<file path="src/rtl/roi_pkg.sv">
// ---------------------------------------------------------------------------
// roi_pkg
// Shared definitions for the ROI APB register slice. This package holds the
// register map offsets, the CTRL/STATUS bit positions, the APB FSM state
// enum, the packed corner type, and the decoded-access record that the APB
// front end passes to the register banks.
// ---------------------------------------------------------------------------
package roi_pkg;

    // Widest coordinate supported. Corners are stored in fields of this
    // width, and any bits above COORD_W are kept at zero.
    localparam int unsigned COORD_MAX_W        = 16;
    localparam int unsigned CORNER_X_LSB       = 0;
    localparam int unsigned CORNER_Y_LSB       = 16;

    // Register map
    localparam int unsigned ROI_STRIDE         = 8;       // bytes per region
    localparam int unsigned CORNER1_OFS        = 4;       // corner1 offset inside a region
    localparam int unsigned ADDR_CTRL          = 'h100;
    localparam int unsigned ADDR_STATUS        = 'h104;

    // CTRL / STATUS bit positions
    localparam int unsigned CTRL_COMMIT_BIT    = 0;
    localparam int unsigned CTRL_ENABLE_LSB    = 8;
    localparam int unsigned STATUS_PENDING_BIT = 0;
    localparam int unsigned STATUS_ENABLE_LSB  = 8;

    typedef enum logic [1:0] {
        APB_IDLE,
        APB_SETUP,
        APB_ACCESS
    } apb_state_t;

    typedef struct packed {
        logic [COORD_MAX_W-1:0] y;
        logic [COORD_MAX_W-1:0] x;
    } corner_t;

    // Decoded view of the current APB address
    typedef struct packed {
        logic       corner;   // hits a corner register of an existing region
        logic       c1;       // corner1 (else corner0)
        logic [3:0] roi;      // region index
        logic       ctrl;     // CTRL register
        logic       status;   // STATUS register
    } apb_dec_t;

endpackage

</file>
<file path="src/rtl/roi_apb_if.sv">
// ---------------------------------------------------------------------------
// roi_apb_if
// APB slave front end for roi_apb_multi. It runs the IDLE/SETUP/ACCESS FSM
// with zero wait states in ACCESS, decodes the address, produces the
// write strobe for the register banks, and registers read data on the
// SETUP->ACCESS edge.
//
// Ports
//   clk_i, arst_i        clock, async active-high reset
//   apb_paddr_i          byte address
//   apb_pwrite_i         write/read select
//   apb_psel_i           APB select
//   apb_penable_i        APB enable
//   apb_prdata_o         registered read data, non-zero only in ACCESS
//   apb_pready_o         ready, high in ACCESS
//   dec_o                combinational decode of apb_paddr_i
//   wr_en_o              write commit strobe (ACCESS & psel & penable & pwrite)
//   rd_data_i            read mux value from the register banks
//   apb_pslverr_o        error response (only with ROI_APB_PSLVERR_EN)
//
// Configuration macro: ROI_APB_PSLVERR_EN
// ---------------------------------------------------------------------------
module roi_apb_if
    import roi_pkg::*;
#(
    parameter int unsigned APB_DATA_W = 32,
    parameter int unsigned APB_ADDR_W = 12,
    parameter int unsigned ROI_NUM    = 4
) (
    input  logic                  clk_i,
    input  logic                  arst_i,
    input  logic [APB_ADDR_W-1:0] apb_paddr_i,
    input  logic                  apb_pwrite_i,
    input  logic                  apb_psel_i,
    input  logic                  apb_penable_i,
    output logic [APB_DATA_W-1:0] apb_prdata_o,
    output logic                  apb_pready_o,
    output apb_dec_t              dec_o,
    output logic                  wr_en_o,
    input  logic [APB_DATA_W-1:0] rd_data_i
`ifdef ROI_APB_PSLVERR_EN
    ,
    output logic                  apb_pslverr_o
`endif
);

    apb_state_t            state_q;
    apb_state_t            state_d;
    logic [APB_DATA_W-1:0] prdata_q;
    logic                  mapped;

    // Address decode
    always_comb begin
        dec_o        = '0;
        dec_o.corner = (apb_paddr_i < APB_ADDR_W'(ROI_STRIDE * ROI_NUM)) &&
                       (apb_paddr_i[1:0] == 2'b00);
        dec_o.c1     = apb_paddr_i[$clog2(CORNER1_OFS)];
        dec_o.roi    = apb_paddr_i[$clog2(ROI_STRIDE) +: 4];
        dec_o.ctrl   = (apb_paddr_i == APB_ADDR_W'(ADDR_CTRL));
        dec_o.status = (apb_paddr_i == APB_ADDR_W'(ADDR_STATUS));
    end

    assign mapped = dec_o.corner | dec_o.ctrl | dec_o.status;

    // State register
    always_ff @(posedge clk_i or posedge arst_i) begin
        if (arst_i) begin
            state_q <= APB_IDLE;
        end else begin
            state_q <= state_d;
        end
    end

    // Next-state logic
    always_comb begin
        state_d = state_q;
        unique case (state_q)
            APB_IDLE: begin
                if (apb_psel_i && !apb_penable_i) begin
                    state_d = APB_SETUP;
                end
            end
            APB_SETUP: begin
                state_d = APB_ACCESS;
            end
            APB_ACCESS: begin
                if (apb_psel_i && !apb_penable_i) begin
                    state_d = APB_SETUP;
                end else begin
                    state_d = APB_IDLE;
                end
            end
            default: begin
                state_d = APB_IDLE;
            end
        endcase
    end

    // Output logic
    always_comb begin
        apb_pready_o  = 1'b0;
        wr_en_o       = 1'b0;
`ifdef ROI_APB_PSLVERR_EN
        apb_pslverr_o = 1'b0;
`endif
        if (state_q == APB_ACCESS) begin
            apb_pready_o  = 1'b1;
            wr_en_o       = apb_psel_i & apb_penable_i & apb_pwrite_i;
`ifdef ROI_APB_PSLVERR_EN
            apb_pslverr_o = !mapped || (dec_o.status && apb_pwrite_i);
`endif
        end
    end

    // Read data is captured on the SETUP->ACCESS edge and cleared on every
    // other edge, so it is visible only for the ACCESS cycle.
    always_ff @(posedge clk_i or posedge arst_i) begin
        if (arst_i) begin
            prdata_q <= '0;
        end else if (state_q == APB_SETUP && !apb_pwrite_i && mapped) begin
            prdata_q <= rd_data_i;
        end else begin
            prdata_q <= '0;
        end
    end

    assign apb_prdata_o = prdata_q;

endmodule

</file>
<file path="src/rtl/roi_apb_multi.sv">
// ---------------------------------------------------------------------------
// roi_apb_multi
// Multi-region ROI register block with an APB slave. Corner and enable
// writes land in a shadow set. A COMMIT write arms a copy, and the next
// frame_start_i moves the shadow set into the active set that drives the
// outputs.
//
// Ports
//   clk_i, arst_i            clock, async active-high reset
//   apb_paddr_i              APB byte address
//   apb_pwdata_i             APB write data
//   apb_pwrite_i             APB write select
//   apb_psel_i               APB select
//   apb_penable_i            APB enable
//   apb_prdata_o             APB read data
//   apb_pready_o             APB ready
//   frame_start_i            one-cycle frame sync
//   roi_xy0_o / roi_xy1_o    active corners per region, {Y[16+:COORD_W], X[0+:COORD_W]}
//   roi_valid_o              region enabled and well-formed (registered)
//   commit_done_o            one-cycle pulse after a shadow->active copy
//   apb_pslverr_o            APB error (only with ROI_APB_PSLVERR_EN)
//
// Configuration macro: ROI_APB_PSLVERR_EN
// ---------------------------------------------------------------------------
module roi_apb_multi
    import roi_pkg::*;
#(
    parameter int unsigned APB_DATA_W = 32,
    parameter int unsigned APB_ADDR_W = 12,
    parameter int unsigned ROI_NUM    = 4,
    parameter int unsigned COORD_W    = 10
) (
    input  logic                               clk_i,
    input  logic                               arst_i,
    input  logic [APB_ADDR_W-1:0]              apb_paddr_i,
    input  logic [APB_DATA_W-1:0]              apb_pwdata_i,
    input  logic                               apb_pwrite_i,
    input  logic                               apb_psel_i,
    input  logic                               apb_penable_i,
    output logic [APB_DATA_W-1:0]              apb_prdata_o,
    output logic                               apb_pready_o,
    input  logic                               frame_start_i,
    output logic [ROI_NUM-1:0][APB_DATA_W-1:0] roi_xy0_o,
    output logic [ROI_NUM-1:0][APB_DATA_W-1:0] roi_xy1_o,
    output logic [ROI_NUM-1:0]                 roi_valid_o,
    output logic                               commit_done_o
`ifdef ROI_APB_PSLVERR_EN
    ,
    output logic                               apb_pslverr_o
`endif
);

    apb_dec_t                  dec;
    logic                      wr_en;
    logic [APB_DATA_W-1:0]     rd_data;
    logic                      commit_wr;
    logic                      copy;
    logic                      unused_wdata;

    corner_t [ROI_NUM-1:0]     sh_c0_q;
    corner_t [ROI_NUM-1:0]     sh_c1_q;
    corner_t [ROI_NUM-1:0]     act_c0_q;
    corner_t [ROI_NUM-1:0]     act_c1_q;
    logic    [ROI_NUM-1:0]     sh_en_q;
    logic    [ROI_NUM-1:0]     act_en_q;
    logic    [ROI_NUM-1:0]     valid_d;
    logic    [ROI_NUM-1:0]     valid_q;
    logic                      pending_q;
    logic                      done_q;

    // Only the coordinate fields survive a write. Everything else is dropped.
    function automatic corner_t to_corner(input logic [APB_DATA_W-1:0] w);
        corner_t c;
        c   = '0;
        c.x = COORD_MAX_W'(w[CORNER_X_LSB +: COORD_W]);
        c.y = COORD_MAX_W'(w[CORNER_Y_LSB +: COORD_W]);
        return c;
    endfunction

    function automatic logic [APB_DATA_W-1:0] from_corner(input corner_t c);
        logic [APB_DATA_W-1:0] w;
        w = '0;
        w[CORNER_X_LSB +: COORD_MAX_W] = c.x;
        w[CORNER_Y_LSB +: COORD_MAX_W] = c.y;
        return w;
    endfunction

    roi_apb_if #(
        .APB_DATA_W (APB_DATA_W),
        .APB_ADDR_W (APB_ADDR_W),
        .ROI_NUM    (ROI_NUM)
    ) u_apb_if (
        .clk_i         (clk_i),
        .arst_i        (arst_i),
        .apb_paddr_i   (apb_paddr_i),
        .apb_pwrite_i  (apb_pwrite_i),
        .apb_psel_i    (apb_psel_i),
        .apb_penable_i (apb_penable_i),
        .apb_prdata_o  (apb_prdata_o),
        .apb_pready_o  (apb_pready_o),
        .dec_o         (dec),
        .wr_en_o       (wr_en),
        .rd_data_i     (rd_data)
`ifdef ROI_APB_PSLVERR_EN
        ,
        .apb_pslverr_o (apb_pslverr_o)
`endif
    );

    assign unused_wdata = ^apb_pwdata_i;

    assign commit_wr = wr_en & dec.ctrl & apb_pwdata_i[CTRL_COMMIT_BIT];
    assign copy      = frame_start_i & pending_q;

    // Shadow register set (APB writes only)
    always_ff @(posedge clk_i or posedge arst_i) begin
        if (arst_i) begin
            sh_c0_q <= '0;
            sh_c1_q <= '0;
            sh_en_q <= '0;
        end else if (wr_en) begin
            if (dec.ctrl) begin
                sh_en_q <= apb_pwdata_i[CTRL_ENABLE_LSB +: ROI_NUM];
            end
            for (int unsigned n = 0; n < ROI_NUM; n++) begin
                if (dec.corner && dec.roi == 4'(n)) begin
                    if (dec.c1) begin
                        sh_c1_q[n] <= to_corner(apb_pwdata_i);
                    end else begin
                        sh_c0_q[n] <= to_corner(apb_pwdata_i);
                    end
                end
            end
        end
    end

    // Active register set. A copy in the same edge as a shadow write takes
    // the pre-write shadow value because both are non-blocking.
    always_ff @(posedge clk_i or posedge arst_i) begin
        if (arst_i) begin
            act_c0_q <= '0;
            act_c1_q <= '0;
            act_en_q <= '0;
        end else if (copy) begin
            act_c0_q <= sh_c0_q;
            act_c1_q <= sh_c1_q;
            act_en_q <= sh_en_q;
        end
    end

    // Commit handshake. A COMMIT write always (re)arms PENDING, even when it
    // coincides with a frame start, so that copy waits for the next frame.
    always_ff @(posedge clk_i or posedge arst_i) begin
        if (arst_i) begin
            pending_q <= 1'b0;
            done_q    <= 1'b0;
            valid_q   <= '0;
        end else begin
            pending_q <= commit_wr | (pending_q & ~frame_start_i);
            done_q    <= copy;
            valid_q   <= valid_d;
        end
    end

    always_comb begin
        valid_d = '0;
        for (int unsigned n = 0; n < ROI_NUM; n++) begin
            valid_d[n] = act_en_q[n] &&
                         (act_c0_q[n].x <= act_c1_q[n].x) &&
                         (act_c0_q[n].y <= act_c1_q[n].y);
        end
    end

    // Read mux (shadow corners, shadow ENABLE in CTRL, active ENABLE in STATUS)
    always_comb begin
        rd_data = '0;
        if (dec.ctrl) begin
            rd_data[CTRL_ENABLE_LSB +: ROI_NUM] = sh_en_q;
        end else if (dec.status) begin
            rd_data[STATUS_PENDING_BIT]           = pending_q;
            rd_data[STATUS_ENABLE_LSB +: ROI_NUM] = act_en_q;
        end else if (dec.corner) begin
            for (int unsigned n = 0; n < ROI_NUM; n++) begin
                if (dec.roi == 4'(n)) begin
                    rd_data = from_corner(dec.c1 ? sh_c1_q[n] : sh_c0_q[n]);
                end
            end
        end
    end

    always_comb begin
        roi_xy0_o = '0;
        roi_xy1_o = '0;
        for (int unsigned n = 0; n < ROI_NUM; n++) begin
            roi_xy0_o[n] = from_corner(act_c0_q[n]);
            roi_xy1_o[n] = from_corner(act_c1_q[n]);
        end
    end

    assign roi_valid_o   = valid_q;
    assign commit_done_o = done_q;

endmodule

</file>
<file path="config.mk">
export PLATFORM = asap7
export DESIGN_NAME = roi_apb_multi
export DESIGN_NICKNAME = d
export VERILOG_FILES = /design/src/rtl/roi_pkg.sv /design/src/rtl/roi_apb_if.sv /design/src/rtl/roi_apb_multi.sv
export SDC_FILE = /design/constraint.sdc
export NUM_CORES = 1
export LEC_CHECK = 0
export BUFFER_PORTS_ARGS = -buffer_cell BUFx2_ASAP7_75t_R
export CAP_MARGIN = 5
export CORE_MARGIN = 0.75
export CORE_UTILIZATION = 62
export CORNER = BC
export CTS_CLUSTER_SIZE = 24
export DETAILED_ROUTE_END_ITERATION = 8
export PLACE_DENSITY = 0.9
export SYNTH_ARGS = -nofsm -noshare
export SYNTH_HDL_FRONTEND = slang
export SYNTH_SLANG_ARGS = --single-unit
</file>
<file path="constraint.sdc">
# times in ps, capacitances in fF
create_clock -name clk_i -period 1455 [get_ports clk_i]
set_input_delay 72.75 -clock clk_i [delete_from_list [all_inputs] [get_ports clk_i]]
set_output_delay 72.75 -clock clk_i [all_outputs]
set_load 5 [all_outputs]
</file>
==> results.yml <==
status:
  outcome: "completed"
synthesis:
  netlist.top_cell.by_area: "DFFASRHQNx1_ASAP7_75t_R"
  post_synth_instance_area_um2: 275
  synthesis.instances: 1938
  yosysWarnings: 1
  postSynthRegisterBits: 358
  synth.top_cell.area_share_pct: 49.3
  post_synth_main_area_contributors: "DFFASRHQNx1_ASAP7_75t_R 49%, OA21x2_ASAP7_75t_R 12%, NAND2x1_ASAP7_75t_R 9.5%, BUFx2_ASAP7_75t_R 5.2%, AO21x1_ASAP7_75t_R 4.7%"
  ys_types: 44
  seq_total_area_yosys_pct: 49.3
  syn_area_per_cell_um2: 0.142
floorplanning:
  fp.dieH_um: 22.6
  placeableCoreArea_um2: 438
  i_o_pins: 344
  chipWidth_um: 22.6
  initial_util_pct: 62.9
  core.rowCount: 77
  dieArea_um2: 510
final_layout:
  final_design_area_no_fill_um2: 313
  area_growth_pct: 13.6
  antennaDiodeCount: 0
  drive_above_1_share_pct: 33.5
  num-nets-final: 2520
worst_setup_path:
  worst_r2r_endpoint: "roi_xy1_o[84]"
  cp.arrival_ps: 543
  r2r-start: "pending_q"
  worst_reg_to_reg_setup_slack_ps: 973
  crit_fanout: 73
  crit_path_end_kind: "flip-flop"
  r2r_cells: 8
  criticalPathCategory: "reg -> reg"
  timing.critical_path.from_type: "flip-flop"
  required_time_of_the_critical_path_ps: 1516
detailed_routing:
  dr_total_vias: 20345
  first_iter_violations: 635
  detail_route.wirelength_um: 6800
  post_drt_via_cell_ratio: 7.67
  detail_route.first_pass.iterations: 6
  drt-wirelength-per-cell_um: 2.57
  drt.antenna.violating_nets: 0
  drt_drc_violations_left: 0
cts:
  clk_pin_slew_worst_paths_ps: 13
  htreeDepth: 2
  clock_tree.root_cell: "BUFx4_ASAP7_75t_R"
  inserted_clock_buffers: 41
  post_cts_resized: 0
  clockBufferDepth: 3
  worst_skew_pair.late_latency_ps: 77
  holdBufCountCts: 0
  postCtsSetupRepairBufs: 0
  cts_sinks: 358
  cts_tree: "built"
sta:
  setup_viol_count_final: 0
  post-route-min-period_ps: 482
  rsz_0062_raised_after_global_routing: "no"
  slew_viol_final: 0
  worst_slew_margin_rel_pct: 13.4
  final-hold-violation-count: 0
  finalCritPeriodShare_pct: 33.1
  measured_slew_at_the_worst_slew_check_pin_ps: 277
  fmax_ghz: 2.08
  finalClockSkew_ps: 5.95
  fin_tns_setup_ps: 0
place:
  gpl.final_weighted_congestion: 0.611
  port_buffers: 227
  detailed_place.area_um2: 302
  hpwlAfterDp_um: 4800
pwr:
  static-leakage-power_nw: 164
  power_mw: 0.819
  cellPowerDensity_nw_per_um2: 2620
  highest_ir_drop_seen_on_vdd_v: 0.00106
worst_hold_path:
  min-delay-path-class: "in -> async"
global_route:
  grt_start_max_net_pins: 126
  globalRouteTotalUtil_pct: 15.8
  grt_pass1_wl_um: 10000
  first_global_vias: 17873
  overflow: 0
job:
  timing.max_cap.violations: 0
## stage by stage
stage	util [%]	setup WS [ps]	hold WS (ps)	std cells
finish	71.5	973	5.55	2652
CTS	71.3	981	6.04	2649
global route	71.5	968	4.75	2652
detailed placement	68.9	962	42.1	2578
floorplan	-	696	37.3	2400
global placement	68.9	960	40.8	2578
## power by group
| group | switching [mW] | leakage [nW] | internal (mW) |
|---|---|---|---|
| logic | 0.117 | 113 | 0.0752 |
| clock network | 0.131 | 8.69 | 0.176 |
| registers | 0.0159 | 41.8 | 0.305 |
| total | 0.263 | 164 | 0.556 |
## Yosys cell counts
cell type and n:
OAI21x1_ASAP7_75t_R 8, OR4x1_ASAP7_75t_R 27, NAND2x2_ASAP7_75t_R 1, AND5x1_ASAP7_75t_R 3, OA33x2_ASAP7_75t_R 1, OR3x2_ASAP7_75t_R 3
TIELOx1_ASAP7_75t_R 1, BUFx3_ASAP7_75t_R 12, BUFx2_ASAP7_75t_R 196, AO32x1_ASAP7_75t_R 3, AO221x1_ASAP7_75t_R 4, BUFx6f_ASAP7_75t_R 5
AO22x1_ASAP7_75t_R 14, AO21x1_ASAP7_75t_R 148, NOR3x1_ASAP7_75t_R 2, XOR2x2_ASAP7_75t_R 21, AOI21x1_ASAP7_75t_R 4, OA21x2_ASAP7_75t_R 333
INVx2_ASAP7_75t_R 1, INVx1_ASAP7_75t_R 269, AND3x1_ASAP7_75t_R 11, DFFASRHQNx1_ASAP7_75t_R 358, OR5x1_ASAP7_75t_R 3, AO222x2_ASAP7_75t_R 5
AOI221x1_ASAP7_75t_R 3, AOI211x1_ASAP7_75t_R 3, NAND2x1_ASAP7_75t_R 298, OA211x2_ASAP7_75t_R 87, OR2x2_ASAP7_75t_R 8, AOI22x1_ASAP7_75t_R 21
NOR2x2_ASAP7_75t_R 1, OAI22x1_ASAP7_75t_R 1, AND2x2_ASAP7_75t_R 26, BUFx12f_ASAP7_75t_R 1, XNOR2x2_ASAP7_75t_R 14, OR3x1_ASAP7_75t_R 9
MAJx2_ASAP7_75t_R 7, NOR2x1_ASAP7_75t_R 5, OR5x2_ASAP7_75t_R 1, OA222x2_ASAP7_75t_R 3, AND4x1_ASAP7_75t_R 4, AND2x4_ASAP7_75t_R 10
OR3x4_ASAP7_75t_R 2, TIEHIx1_ASAP7_75t_R 1
## how the worst max path moves through the flow
| stage | startpoint | to | slack (ps) | cells after the start |
|---|---|---|---|---|
| floorplan | arst_i | act_en_q[0] | 696 | 1 |
| global placement | frame_start_i | roi_xy1_o[86] | 960 | 6 |
| detailed placement | frame_start_i | roi_xy0_o[73] | 962 | 6 |
| CTS | pending_q | roi_xy1_o[85] | 981 | 6 |
| global route | pending_q | roi_xy1_o[85] | 968 | 8 |
| finish | pending_q | roi_xy1_o[84] | 973 | 8 |
## cells in the final DEF, fill, tap and decap left out, types with 4 or more instances in the layout
cell	n
DFFASRHQNx1_ASAP7_75t_R	358
TIEHIx1_ASAP7_75t_R	358
OA21x2_ASAP7_75t_R	333
NAND2x1_ASAP7_75t_R	298
INVx1_ASAP7_75t_R	267
BUFx2_ASAP7_75t_R	241
AO21x1_ASAP7_75t_R	148
TIELOx1_ASAP7_75t_R	106
OA211x2_ASAP7_75t_R	87
BUFx8_ASAP7_75t_R	50
OR4x1_ASAP7_75t_R	27
AND2x2_ASAP7_75t_R	26
AOI22x1_ASAP7_75t_R	21
XOR2x2_ASAP7_75t_R	21
AO22x1_ASAP7_75t_R	14
XNOR2x2_ASAP7_75t_R	14
AND3x1_ASAP7_75t_R	11
AND2x4_ASAP7_75t_R	10
OR3x1_ASAP7_75t_R	9
BUFx3_ASAP7_75t_R	9
OR2x2_ASAP7_75t_R	8
OAI21x1_ASAP7_75t_R	8
MAJx2_ASAP7_75t_R	7
NOR2x1_ASAP7_75t_R	5
AO222x2_ASAP7_75t_R	5
BUFx4_ASAP7_75t_R	5
AOI21x1_ASAP7_75t_R	4
AND4x1_ASAP7_75t_R	4
AO221x1_ASAP7_75t_R	4
## cells by family after synthesis
group / synth area share, %
flops: 49.3
simple gates: 13.7
fa+ha+maj: 0.333
other cells: 0.0318
compound gates: 24.4
xor+xnor: 2.04
buf+inv: 10.2
## worst max-delay path, cell delays in order (launching register included)
cell and delay [ps]:
DFFASRHQNx1_ASAP7_75t_R 48, INVx2_ASAP7_75t_R 12, NAND2x2_ASAP7_75t_R 92, INVx4_ASAP7_75t_R 34, BUFx16f_ASAP7_75t_R 29, BUFx16f_ASAP7_75t_R 44, BUFx3_ASAP7_75t_R 62, NAND2x1_ASAP7_75t_R 27
OA21x2_ASAP7_75t_R 19
## registers in the layout, summed over array words and instances (netlist names)
| name | flops |
|---|---|
| roi_xy1_o | 80 |
| sh_en_q | 4 |
| act_en_q | 4 |
| u_apb_if.apb_prdata_o | 22 |
| u_apb_if.state_q | 2 |
| roi_valid_o | 4 |
| roi_xy0_o | 80 |
| commit_done_o | 1 |
| pending_q | 1 |
| sh_c1_q | 80 |
| sh_c0_q | 80 |
## layer usage
metal / up-vias / part of all wire, % / global-route usage [%] / wire, um
M7: - / 0 / 0 / 0
M6: 0 / 0.029 / 0 / 2
M5: 6 / 5.3 / 5.25 / 358
M4: 319 / 19 / 4.96 / 1290
M3: 2261 / 48 / 31.2 / 3250
M2: 10877 / 28 / 36.8 / 1890
M1: 6882 / - / - / -
## area by class of cell
type                       instances  area, um2
clock buffer                      70       10.4
clock inverter                     1     0.0729
fill                            2064        125
inverter                         270       11.9
multi-input combinational       1094        112
sequential                       358        136
tap                              154       4.49
tie                              464       20.3
timing repair buffer             241       18.7
No activity file was read; power rests on OpenSTA's default activity.
